[config.mk]
export PLATFORM = asap7
export DESIGN_NAME = truth_table_scanner_flat
export DESIGN_NICKNAME = d
export VERILOG_FILES = /design/src/rtl/truth_table_scanner_pkg.sv /design/src/rtl/truth_table_scanner_if.sv /design/src/rtl/truth_table_scanner_settle_timer.sv /design/src/rtl/truth_table_scanner.sv /design/src/flat_wrapper.sv
export SDC_FILE = /design/constraint.sdc
export NUM_CORES = 1
export LEC_CHECK = 0
export ABC_AREA = 1
export BUFFER_PORTS_ARGS = -buffer_cell BUFx4_ASAP7_75t_R
export CORE_MARGIN = 1
export CORE_UTILIZATION = 30
export CORNER = BC
export DETAILED_ROUTE_END_ITERATION = 10
export GPL_TIMING_DRIVEN = 0
export PLACE_DENSITY_LB_ADDON = 0.15
export SLEW_MARGIN = 20
export SYNTH_ARGS = -nofsm -noshare
export SYNTH_HDL_FRONTEND = slang
export SYNTH_SLANG_ARGS = --single-unit
[constraint.sdc]
# times in ps, capacitances in fF
create_clock -name clk -period 230 [get_ports clk]
set_clock_uncertainty 5 [all_clocks]
set_input_delay 11.5 -clock clk [delete_from_list [all_inputs] [get_ports clk]]
set_output_delay 11.5 -clock clk [all_outputs]
set_load 0.5 [all_outputs]
[src/rtl/truth_table_scanner_pkg.sv]
// tt_pkg: shared state encoding, golden table default and settle counter width.
package tt_pkg;
    localparam int CNT_W = 4;
    localparam logic [7:0] EXPECTED_DEFAULT = 8'h35;
    typedef enum logic [1:0] {IDLE, WAIT, DONE} state_e;
endpackage

[src/rtl/truth_table_scanner_if.sv]
// truth_table_scanner_if: stimulus/capture bundle between the scanner (master) and the block under scan.
interface truth_table_scanner_if #(parameter int N_IN = 3);
    logic start, f_in, busy, done, pass, mismatch_valid;
    logic [N_IN-1:0] abc, mismatch_idx;
    logic [2**N_IN-1:0] table_out;
    modport master(input start, f_in, output abc, busy, done, table_out, pass, mismatch_valid, mismatch_idx);
    modport slave(output start, f_in, input abc, busy, done, table_out, pass, mismatch_valid, mismatch_idx);
endinterface

[src/rtl/truth_table_scanner_settle_timer.sv]
// settle_timer: loadable down-counter that stops at zero and flags it.
module settle_timer
    import tt_pkg::*;
#(
    parameter int W = CNT_W
) (
    input  logic         clk,
    input  logic         rst,
    input  logic         load,
    input  logic [W-1:0] load_val,
    output logic         zero
);
    logic [W-1:0] cnt;
    assign zero = cnt == '0;
    always_ff @(posedge clk)
        cnt <= rst ? '0 : load ? load_val : zero ? cnt : cnt - 1'b1;
endmodule

[src/rtl/truth_table_scanner.sv]
// truth_table_scanner: walks abc through every input vector, captures F and checks it against EXPECTED.
// Optional SCAN_MISMATCH_EN builds the lowest-differing-index encoder; otherwise mismatch ports read 0.
module truth_table_scanner
    import tt_pkg::*;
#(
    parameter int N_IN = 3,
    parameter int SETTLE = 1,
    parameter logic [2**N_IN-1:0] EXPECTED = EXPECTED_DEFAULT
) (
    input logic clk,
    input logic rst,
    truth_table_scanner_if.master bus
);
    localparam int T = 2**N_IN;
    localparam logic [N_IN-1:0] LAST = N_IN'(T - 1);
    localparam logic [CNT_W-1:0] SETTLE_V = CNT_W'(SETTLE);

    state_e state;
    logic [N_IN-1:0] idx;
    logic [T-1:0] shadow, sampled, table_q;
    logic pass_q, zero, sample, last, load;

    assign sample = state == WAIT && zero;
    assign last = idx == LAST;
    assign load = (state == IDLE && bus.start) || (sample && !last);

    settle_timer #(.W(CNT_W)) u_timer (
        .clk(clk),
        .rst(rst),
        .load(load),
        .load_val(SETTLE_V),
        .zero(zero)
    );

    // the final sample must land in table_out on the same edge it is taken
    always_comb begin
        sampled = shadow;
        sampled[idx] = bus.f_in;
    end

    always_ff @(posedge clk) begin
        if (rst) begin
            state <= IDLE;
            idx <= '0;
            shadow <= '0;
            table_q <= '0;
            pass_q <= 1'b0;
        end else if (state == IDLE) begin
            if (bus.start) begin
                state <= WAIT;
                idx <= '0;
                shadow <= '0;
            end
        end else if (state == WAIT) begin
            if (zero) begin
                shadow <= sampled;
                idx <= last ? '0 : idx + 1'b1;
                if (last) begin
                    state <= DONE;
                    table_q <= sampled;
                    pass_q <= sampled == EXPECTED;
                end
            end
        end else begin
            state <= IDLE;
        end
    end

    assign bus.abc = idx;
    assign bus.busy = state == WAIT;
    assign bus.done = state == DONE;
    assign bus.table_out = table_q;
    assign bus.pass = pass_q;

`ifdef SCAN_MISMATCH_EN
    logic [T-1:0] diff;
    logic [N_IN-1:0] first;
    logic mv_q;
    logic [N_IN-1:0] mi_q;
    assign diff = sampled ^ EXPECTED;
    always_comb begin
        first = '0;
        for (int i = T - 1; i >= 0; i--)
            if (diff[i]) first = N_IN'(i);
    end
    always_ff @(posedge clk) begin
        if (rst) begin
            mv_q <= 1'b0;
            mi_q <= '0;
        end else if (sample && last) begin
            mv_q <= |diff;
            mi_q <= first;
        end
    end
    assign bus.mismatch_valid = mv_q;
    assign bus.mismatch_idx = mi_q;
`else
    assign bus.mismatch_valid = 1'b0;
    assign bus.mismatch_idx = '0;
`endif
endmodule

[src/flat_wrapper.sv]
// flat-port wrapper written by rule: the top's interface ports become plain ports
module truth_table_scanner_flat import tt_pkg::*;
#(
    parameter int N_IN = 3,
    parameter int SETTLE = 1,
    parameter logic [2**N_IN-1:0] EXPECTED = EXPECTED_DEFAULT
)
  (clk, rst, bus_start, bus_f_in, bus_abc, bus_busy, bus_done, bus_table_out, bus_pass, bus_mismatch_valid, bus_mismatch_idx);
  truth_table_scanner_if #(.N_IN(N_IN)) bus_i ();
  input logic clk;
  input logic rst;
  input wire logic [$bits(bus_i.start)-1:0] bus_start;
  input wire logic [$bits(bus_i.f_in)-1:0] bus_f_in;
  output wire logic [$bits(bus_i.abc)-1:0] bus_abc;
  output wire logic [$bits(bus_i.busy)-1:0] bus_busy;
  output wire logic [$bits(bus_i.done)-1:0] bus_done;
  output wire logic [$bits(bus_i.table_out)-1:0] bus_table_out;
  output wire logic [$bits(bus_i.pass)-1:0] bus_pass;
  output wire logic [$bits(bus_i.mismatch_valid)-1:0] bus_mismatch_valid;
  output wire logic [$bits(bus_i.mismatch_idx)-1:0] bus_mismatch_idx;
  assign bus_i.start = bus_start;
  assign bus_i.f_in = bus_f_in;
  assign bus_abc = bus_i.abc;
  assign bus_busy = bus_i.busy;
  assign bus_done = bus_i.done;
  assign bus_table_out = bus_i.table_out;
  assign bus_pass = bus_i.pass;
  assign bus_mismatch_valid = bus_i.mismatch_valid;
  assign bus_mismatch_idx = bus_i.mismatch_idx;
  truth_table_scanner #(.N_IN(N_IN), .SETTLE(SETTLE), .EXPECTED(EXPECTED)) u_core (.clk(clk), .rst(rst), .bus(bus_i));
endmodule
==> metrics.cfg, run 1 <==
[sta]
period_share=0.834
grt_setup_unrepaired=false
post-route-min-period_ps=192
tightest_slew_ps=45.8
max_freq_mhz=5220
setup_tns_ps=0
maxSlewViolCount=0
hold_viol_final=0
relSlewSlack=0.857
finalSetupViolCount=0
holdWs_ps=2.99

[logic_synthesis]
synth-seq-area-share=0.333
syn_avg_cell_area_sq_um=0.124
synthDistinctLibCells=26
yosysWarnings=1
postSynthCellCount=184
synth_area_sq_um=22.8
yosys_register_bits=26

[finish]
final_cells=272
n_antenna_cell=0
drive_above_1_share=0.390
utilization=0.372
area_growth_pct=18.1
fillerInstances=391
mostFrequentLayoutCell=DFFHQNx1
finalInstanceArea_sq_um=26.9
final_cell_mix=26 x DFFHQNx1, 21 x NAND2x1, 20 x INVx1
fin_nets=215

[global_routing]
gr-usage-m4=0.0159
grt_busiest_layer=M2
grt_max_degree=15
m3_usage=0.0815
gr-usage-m2=0.118
grt_pass1_vias=1336
grt_usage=0.0463
grt_pass1_wl_um=661
grt-ovfl-total=0

[routing]
wl_m2_um=197
dr_wl_m3_um=178
drt-initial-drc-count=13
drcViolationCount=0
route.m4.wl_um=26
viasPerCell=5.24
finalWirelength_um=412
num_vias=1426
ant_nets=0
first_pass_iters=3
wl_per_cell_um=1.51

[power_and_ir_drop]
irDropWorstVdd_v=0.00281
p_leak_nw=17.8
p_per_area_nw_per_um2=12400

[clocking]
cts_root_buf=BUFx2
h-tree-depth=1
cts_buffer_depth=2
cts_tree=done
clk_pin_slew_ps=34
cts_setup_buffers=0
clock_latency_ps=38
cts.sinks=26
cts_buffers=3
cts_resized=0

[job]
maxCapViolCount=0

[critical_path]
critPathMaxStageDelay_ps=54
crit_path_end_kind=flip-flop
worstPathRequired_ps=255
worst-setup-path-type=flip-flop to flip-flop
slowest_stage=DFFHQNx1
critPathMostFrequentCell=AND3x4
path_max_fanout=10
cp_top_family=simple AND/OR/NAND/NOR gates
worstPathCellList=AND3x4 -> AND3x4 -> BUFx12f -> NOR2x2 -> INVx5 -> NOR2x1 -> OA21x2
cp-start-kind=flip-flop
arrival_ps=216
path_buf_inv=2

[floorplan]
die_area_sq_um=115
fp.dieH_um=10.7
start_util=0.315
die_w_um=10.7
boundaryPins=22
core_area_sq_um=72.3
rows=31

[placed_design]
gp_congestion=0.510
place_area_sq_um=26.3
numPlacedInstances=265
dp_hpwl_um=317
port_buffers=16

[min_path]
hp-class=primary input to flip-flop

[run_status]
outcome=finished, final reports clean

[worst register-to-register path, delay by kind of cell (launching register included)]
kind	cells	stage delay, ps
and+or+nand+nor	4	78
buffers and inverters	2	30
AOI/OAI and AO/OA	1	16
DFF	1	54
[metal layers]
| metal | vias up | part of all wire |
|---|---|---|
| M7 | - | 0 |
| M2 | 751 | 0.48 |
| M5 | 0 | 0.024 |
| M1 | 619 | - |
| M6 | 0 | 0 |
| M4 | 13 | 0.063 |
| M3 | 43 | 0.43 |
[synth_stat cells (all sizes together)]
cell	instances	area, sq um
AND2	14	1.28
AND3	7	0.860
AND4	2	0.204
AO21	8	0.700
AOI21	8	0.933
BUF	13	1.50
DFFHQN	26	7.58
INV	27	1.39
NAND2	23	2.13
NAND3	6	0.962
NOR2	21	2.07
OA21	14	1.43
OA211	1	0.117
OAI21	12	1.40
TIELO	1	0.0437
XNOR2	1	0.160
[cell type report]
class / count / area, sq um / area share
multi-input cells: 117 / 12.2 / 0.456
plain buffers: 13 / 1.50 / 0.0559
inverters: 27 / 1.39 / 0.0515
repair buffers: 19 / 1.85 / 0.0689
flip-flops and latches: 26 / 7.58 / 0.282
tie cells: 4 / 0.175 / 0.00651
well taps: 62 / 1.81 / 0.0672
clock buffers: 4 / 0.335 / 0.0125
[power by group]
part / internal (mW) / total [mW] / switching [mW]
logic: 0.0302 / 0.0736 / 0.0434
clock network: 0.0284 / 0.0823 / 0.0539
registers: 0.175 / 0.178 / 0.00366
[cells by family after synthesis]
kind of cell    share of synthesized area
compound gates                      0.201
xor+xnor                          0.00705
buf+inv                             0.127
flops                               0.333
other cells                       0.00192
simple gates                        0.330
[flip-flops by register name (all words and copies together) (netlist names)]
register	count
u_core.u_timer.cnt	4
u_core.shadow	8
u_core.bus.abc	3
u_core.bus.pass	1
u_core.state	2
u_core.bus.table_out	8
[repair_timing]
action	CTS	global route
endpoints found under the setup margin	0	0
hold buffers	3	0
endpoints found under the hold margin	6	0
[per-stage QoR]
step	total power, mW	setup WS, ps
after floorplan	0.247	52.1
after global placement	0.258	39.0
after detailed placement	0.258	40.1
after CTS	0.337	39.5
after global routing	0.345	29.5
final	0.334	38.3
[path summary, 6_finish.rpt]
path | endpoint | start | slack, ps | depth (start not counted)
worst max-delay path | u_core.shadow[3] | u_core.u_timer.cnt[0] | 38 | 7
worst min-delay path | u_core.state[0] | bus_start | 3 | 3
worst max register to register | u_core.shadow[3] | u_core.u_timer.cnt[0] | 38 | 7
worst min register to register | u_core.bus.table_out[0] | u_core.bus.table_out[0] | 32 | 1
No activity file was read; power rests on OpenSTA's default activity.
==> inputs of run 2 (changes only) <==
--- a/config.mk
+++ b/config.mk
@@ -5,7 +5,7 @@
 export SDC_FILE = /design/constraint.sdc
 export NUM_CORES = 1
 export LEC_CHECK = 0
-export ABC_AREA = 1
+export ABC_AREA = 0
 export BUFFER_PORTS_ARGS = -buffer_cell BUFx4_ASAP7_75t_R
 export CORE_MARGIN = 1
 export CORE_UTILIZATION = 30
==> constraint.sdc (replaced) <==
# times in ps, capacitances in fF
create_clock -name clk -period 200 [get_ports clk]
set_clock_uncertainty 5 [all_clocks]
set_input_delay 10 -clock clk [delete_from_list [all_inputs] [get_ports clk]]
set_output_delay 10 -clock clk [all_outputs]
set_load 0.5 [all_outputs]
==> run 2 against run 1 <==
Synthesized cell count shrank 4.9%. Worst setup slack lost 35 ps. First-iteration DRC count rose to 4.7 times the previous value. Sequential power grew 14%. Combinational power increased by 9.9%. Clock power decreased by 4.4%. Sequential cell count unchanged. Maximum frequency is 2.4% lower. Global-route usage increased by 0.23 points. Register-to-register slack worse by 35 ps. Area after synthesis shrank 7.5%. Count of clock-buffer cells in the layout decreased by 1.
==> metrics.cfg, run 2 <==
[power_and_ir_drop]
total_power_mw=0.363
p_sw_frac=0.281
p_leak_nw=16.7
clock_power_share=0.217
p_int_mw=0.261
switchingPower_mw=0.102
combPwrFrac=0.223
p_seq_frac=0.560
p_per_area_nw_per_um2=14200
irDropWorstVdd_v=0.00258

[logic_synthesis]
synth_compound_area_frac=0.224
synth_commonest_cells=26 x DFFHQNx1, 25 x INVx1, 15 x OA21x2, 14 x OR3x1, 12 x NAND2x1
synth_comb_area_leader=simple AND/OR/NAND/NOR gates
syn_avg_cell_area_sq_um=0.120
synth_top_cell_area_share=0.360
synth_xor_area_frac=0.00762
ys.flop_type=DFFHQNx1
synth-seq-area-share=0.360
yosysWarnings=1
async_flop_share=0
yosys-top-cells-area=DFFHQNx1 36%, OA21x2 7.3%, OR3x1 5.8%
synth_area_sq_um=21.1
synth-adder-area-share=0
yosysMostFrequentCell=DFFHQNx1
synthDistinctLibCells=30
synthSimpleGateAreaFrac=0.287
yosys_register_bits=26
postSynthCellCount=175
yosysTopAreaCell=DFFHQNx1

[critical_path]
endpoint=u_core.bus.pass
worst-setup-path-type=flip-flop to flip-flop
worstReg2RegEnd=u_core.bus.pass
arrival_ps=218
rr_startpoint=u_core.u_timer.cnt[2]
cp-start-kind=flip-flop
r2r_slack_ps=4
setup.worst_path.start=u_core.u_timer.cnt[2]
worstPathRequired_ps=222
path_max_fanout=8
crit_path_end_kind=flip-flop
reg2reg_depth=5

[global_routing]
grt_pass1_wl_um=674
grt-ovfl-total=0
grt_max_degree=14
grt_pass1_vias=1473
grt_usage=0.0486

[routing]
ant_nets=0
wl_m2_um=188
route.m4.wl_um=15
finalWirelength_um=426
first_pass_iters=2
dr_wl_m3_um=207
wl_per_cell_um=1.61
num_vias=1584
drcViolationCount=0
drt-initial-drc-count=61
viasPerCell=5.98

[clocking]
clk_pin_slew_ps=32
clock_latency_ps=37
cts_buffers=3
cts.sinks=26
h-tree-depth=1
cts_buffer_depth=2
cts_tree=done
cts_root_buf=BUFx2

[sta]
maxSlewViolCount=0
max_freq_mhz=5090
setup_tns_ps=0
relSlewSlack=0.837
tightest_slew_ps=52.1
grt_setup_unrepaired=true
post-route-min-period_ps=196
hold_viol_final=0
finalSetupViolCount=0
holdWs_ps=2.81
period_share=0.982

[min_path]
hp-class=primary input to flip-flop
hold_depth=4

[placed_design]
numPlacedInstances=254
port_buffers=16
dp_hpwl_um=308
gp_congestion=0.511

[floorplan]
fp.dieH_um=10.4
die_w_um=10.4
rows=30
core_area_sq_um=67.4
start_util=0.313
boundaryPins=22
die_area_sq_um=108

[finish]
final_cell_mix=25 x INVx1, 24 x DFFHQNx1, 16 x BUFx4
n_antenna_cell=0
fin_nets=211
drive_above_1_share=0.380
final_cells=265
utilization=0.379
area_growth_pct=21.1
mostFrequentLayoutCell=INVx1

[run_status]
outcome=finished, final reports clean

[job]
maxCapViolCount=0

[run 2: changes by cell type after synthesis, sizes merged, moves of 2 or more]
cell | previous run | this run
AND2 | 14 | 8
AND4 | 2 | 4
AOI211 | 0 | 2
NAND2 | 23 | 12
NAND3 | 6 | 0
NOR2 | 21 | 11
OA211 | 1 | 6
OAI21 | 12 | 1
OAI22 | 0 | 2
OR3 | 0 | 15
OR4 | 0 | 2
OR5 | 0 | 2
[run 2: power by group through the flow]
stage	Combinational [mW]	Clock, mW	Sequential [mW]
2_1_floorplan	0.0608	0	0.211
3_3_place_gp	0.0711	0	0.212
3_5_place_dp	0.0715	0	0.212
4_1_cts	0.0766	0.0815	0.203
5_1_grt	0.0841	0.0856	0.203
6_report	0.0809	0.0787	0.203
[run 2: worst min path at each step]
stage / to / start / slack [ps]
final: u_core.bus.abc[0] / bus_start / 3
after global routing: u_core.bus.abc[0] / bus_start / 2
after CTS: u_core.bus.abc[0] / bus_start / 1
after detailed placement: u_core.bus.table_out[5] / rst / 21
after global placement: u_core.bus.table_out[5] / rst / 21
after floorplan: u_core.bus.table_out[2] / rst / 0.3
[run 2: per-stage QoR]
step	setup slack (ps)	instance area, sq um
after CTS	1.87	25.2
after global routing	-1.01	25.5
after floorplan	3.65	21.2
final	3.64	25.5
after global placement	-4.71	24.6
after detailed placement	-5.20	24.6
[run 2: routing by layer]
| layer | vias to the layer above | share of wire | global-route usage |
|---|---|---|---|
| M1 | 638 | - | - |
| M3 | 55 | 0.49 | 0.0996 |
| M2 | 875 | 0.44 | 0.106 |
| M5 | 0 | 0.033 | 0.0205 |
| M6 | 0 | 0 | 0 |
| M7 | - | 0 | 0 |
| M4 | 16 | 0.035 | 0.00930 |
[run 2: cells by family (layout without fill, tap and decap cells)]
family                 after synthesis  after routing
AND/OR/NAND/NOR                     64             64
AO/OA/AOI/OAI                       43             43
buffers and inverters               40             67
flip-flops                          26             26
other                                1              4
XOR/XNOR                             1              1
[run 2: layout make-up]
| type | count | area [sq um] |
|---|---|---|
| Tie cell | 4 | 0.175 |
| Clock buffer | 3 | 0.219 |
| Buffer | 13 | 1.33 |
| Inverter | 27 | 1.21 |
| Sequential cell | 26 | 7.61 |
| Multi-Input combinational cell | 108 | 10.9 |
| Fill cell | 372 | 41.9 |
| Timing Repair Buffer | 24 | 2.29 |
| Tap cell | 60 | 1.75 |
[run 2: critical path, stage by stage, from the launching register on]
cell,delay (ps)
DFFHQNx1,50
AND4x2,36
NAND2x1,24
OR5x1,38
OR3x1,23
AOI21x1,9
[run 2: repair_timing]
| action | CTS | global route |
|---|---|---|
| hold buffers | 3 | 0 |
| endpoints found under the setup margin | 3 | 4 |
| pin swaps | 0 | 1 |
| gates resized for setup | 1 | 3 |
| endpoints found under the hold margin | 4 | 0 |
| setup buffers | 2 | 3 |
==> inputs of run 3 (changes only) <==
--- a/config.mk
+++ b/config.mk
@@ -6,9 +6,10 @@
 export NUM_CORES = 1
 export LEC_CHECK = 0
 export ABC_AREA = 0
+export ABC_CLOCK_PERIOD_IN_PS = 200
 export BUFFER_PORTS_ARGS = -buffer_cell BUFx4_ASAP7_75t_R
 export CORE_MARGIN = 1
-export CORE_UTILIZATION = 30
+export CORE_UTILIZATION = 50
 export CORNER = BC
 export DETAILED_ROUTE_END_ITERATION = 10
 export GPL_TIMING_DRIVEN = 0
==> run 3 against run 2 <==
Via count shrank 1.7%. Global-route usage increased by 1.9 points. Worst setup slack better by 1.1 ps. Worst hold slack worse by 1.2 ps. Register-to-register slack hardly changed. Core utilization rose by 25 points. First-iteration DRC count shrank 48%. Critical endpoint is now u_core.shadow[4].
==> metrics.cfg, run 3 (synthesized netlist as in run 2, its figures left out) <==
[routing]
finalWirelength_um=373
wl_per_cell_um=1.49
viasPerCell=6.23
num_vias=1557
first_pass_iters=2
ant_nets=0
drcViolationCount=0
drt-initial-drc-count=32

[global_routing]
grt_usage=0.0680
grt_pass1_wl_um=623
grt_max_degree=15
grt-ovfl-total=0
grt_pass1_vias=1458

[min_path]
hp-class=primary input to flip-flop

[run_status]
outcome=finished, final reports clean

[floorplan]
rows=23
die_area_sq_um=72.0
start_util=0.528
boundaryPins=22
die_w_um=8.49
fp.dieH_um=8.49
core_area_sq_um=39.9

[sta]
holdWs_ps=1.59
max_freq_mhz=5120
maxSlewViolCount=0
post-route-min-period_ps=195
period_share=0.976
relSlewSlack=0.845
hold_viol_final=0
grt_setup_unrepaired=true
fin_ws_ps=4.71
finalSetupViolCount=0
tightest_slew_ps=49.5

[power_and_ir_drop]
p_per_area_nw_per_um2=14900
irDropWorstVdd_v=0.00528
p_leak_nw=16.6

[placed_design]
place_area_sq_um=24.2
port_buffers=16
gp_congestion=0.467
dp_hpwl_um=280
pre_cts_ws_ps=-4.83

[clocking]
cts_buffers=3
clk_pin_slew_ps=34
cts_root_buf=BUFx2
h-tree-depth=1
cts_buffer_depth=2
cts.sinks=26
cts_tree=done
clock_latency_ps=38

[finish]
n_antenna_cell=0
fin_nets=209
finalInstanceArea_sq_um=25.0
mostFrequentLayoutCell=INVx1
drive_above_1_share=0.377
final_cell_mix=25 x INVx1, 24 x DFFHQNx1, 16 x BUFx4
fillerInstances=216
seqCellArea_sq_um=7.61
area_growth_pct=18.8
multi_input_area_sq_um=10.9

[critical_path]
worst-setup-path-type=flip-flop to flip-flop
crit_path_end_kind=flip-flop
arrival_ps=221
path_max_fanout=10
cp-start-kind=flip-flop
worstPathRequired_ps=225

[job]
maxCapViolCount=0

-- run 3: cell types whose count changed in the layout (fill, tap and decap cells not counted), sizes merged --
cell / delta
BUF: -1
-- run 3: path summary, 6_finish.rpt --
check	startpoint	depth (start not counted)	end	slack, ps
max	u_core.u_timer.cnt[3]	6	u_core.shadow[4]	5
min	bus_start	4	u_core.bus.abc[0]	2
max reg2reg	u_core.u_timer.cnt[3]	6	u_core.shadow[4]	5
min reg2reg	u_core.bus.table_out[2]	1	u_core.bus.table_out[2]	36
-- run 3: per-layer routing --
| layer | up-vias | GRT usage | wire (um) |
|---|---|---|---|
| M7 | - | 0 | 0 |
| M6 | 0 | 0 | 0 |
| M5 | 0 | 0.0200 | 14 |
| M4 | 19 | 0.0167 | 30 |
| M3 | 73 | 0.138 | 176 |
| M2 | 830 | 0.155 | 152 |
| M1 | 635 | - | - |
-- run 3: area by class of cell --
cell class	count	area share
multi-input cells	108	0.437
clock buffers	4	0.0134
plain buffers	13	0.0519
inverters	27	0.0484
flip-flops and latches	26	0.304
tie cells	4	0.00700
well taps	46	0.0536
repair buffers	22	0.0845
-- run 3: stage by stage --
stage               power [mW]  setup TNS [ps]   util  std cells
finish                   0.372               0  0.627        250
CTS                      0.372               0  0.624        249
floorplan                0.272               0      -        178
global route             0.380           -1.21  0.627        250
detailed placement       0.282           -4.91  0.605        240
global placement         0.282           -3.56  0.605        240
-- run 3: timing repair --
item / CTS / global route
endpoints found under the hold margin: 4 / 0
hold buffers: 3 / 0
setup endpoints to repair: 3 / 3
setup buffers: 2 / 1
cloned: 0 / 0
resized for setup: 1 / 1
-- run 3: where the power goes --
| part | switching, mW | internal [mW] | total [mW] |
|---|---|---|---|
| clock network | 0.0604 | 0.0326 | 0.0931 |
| registers | 0.00325 | 0.200 | 0.203 |
| logic | 0.0387 | 0.0371 | 0.0759 |
-- run 3: critical path, cell delays in order (launching register included) --
cell and delay [ps]:
DFFHQNx1 47, AND4x2 34, AND3x1 21, BUFx6f 16, BUFx12f 16, AND5x2 29, OA21x2 15
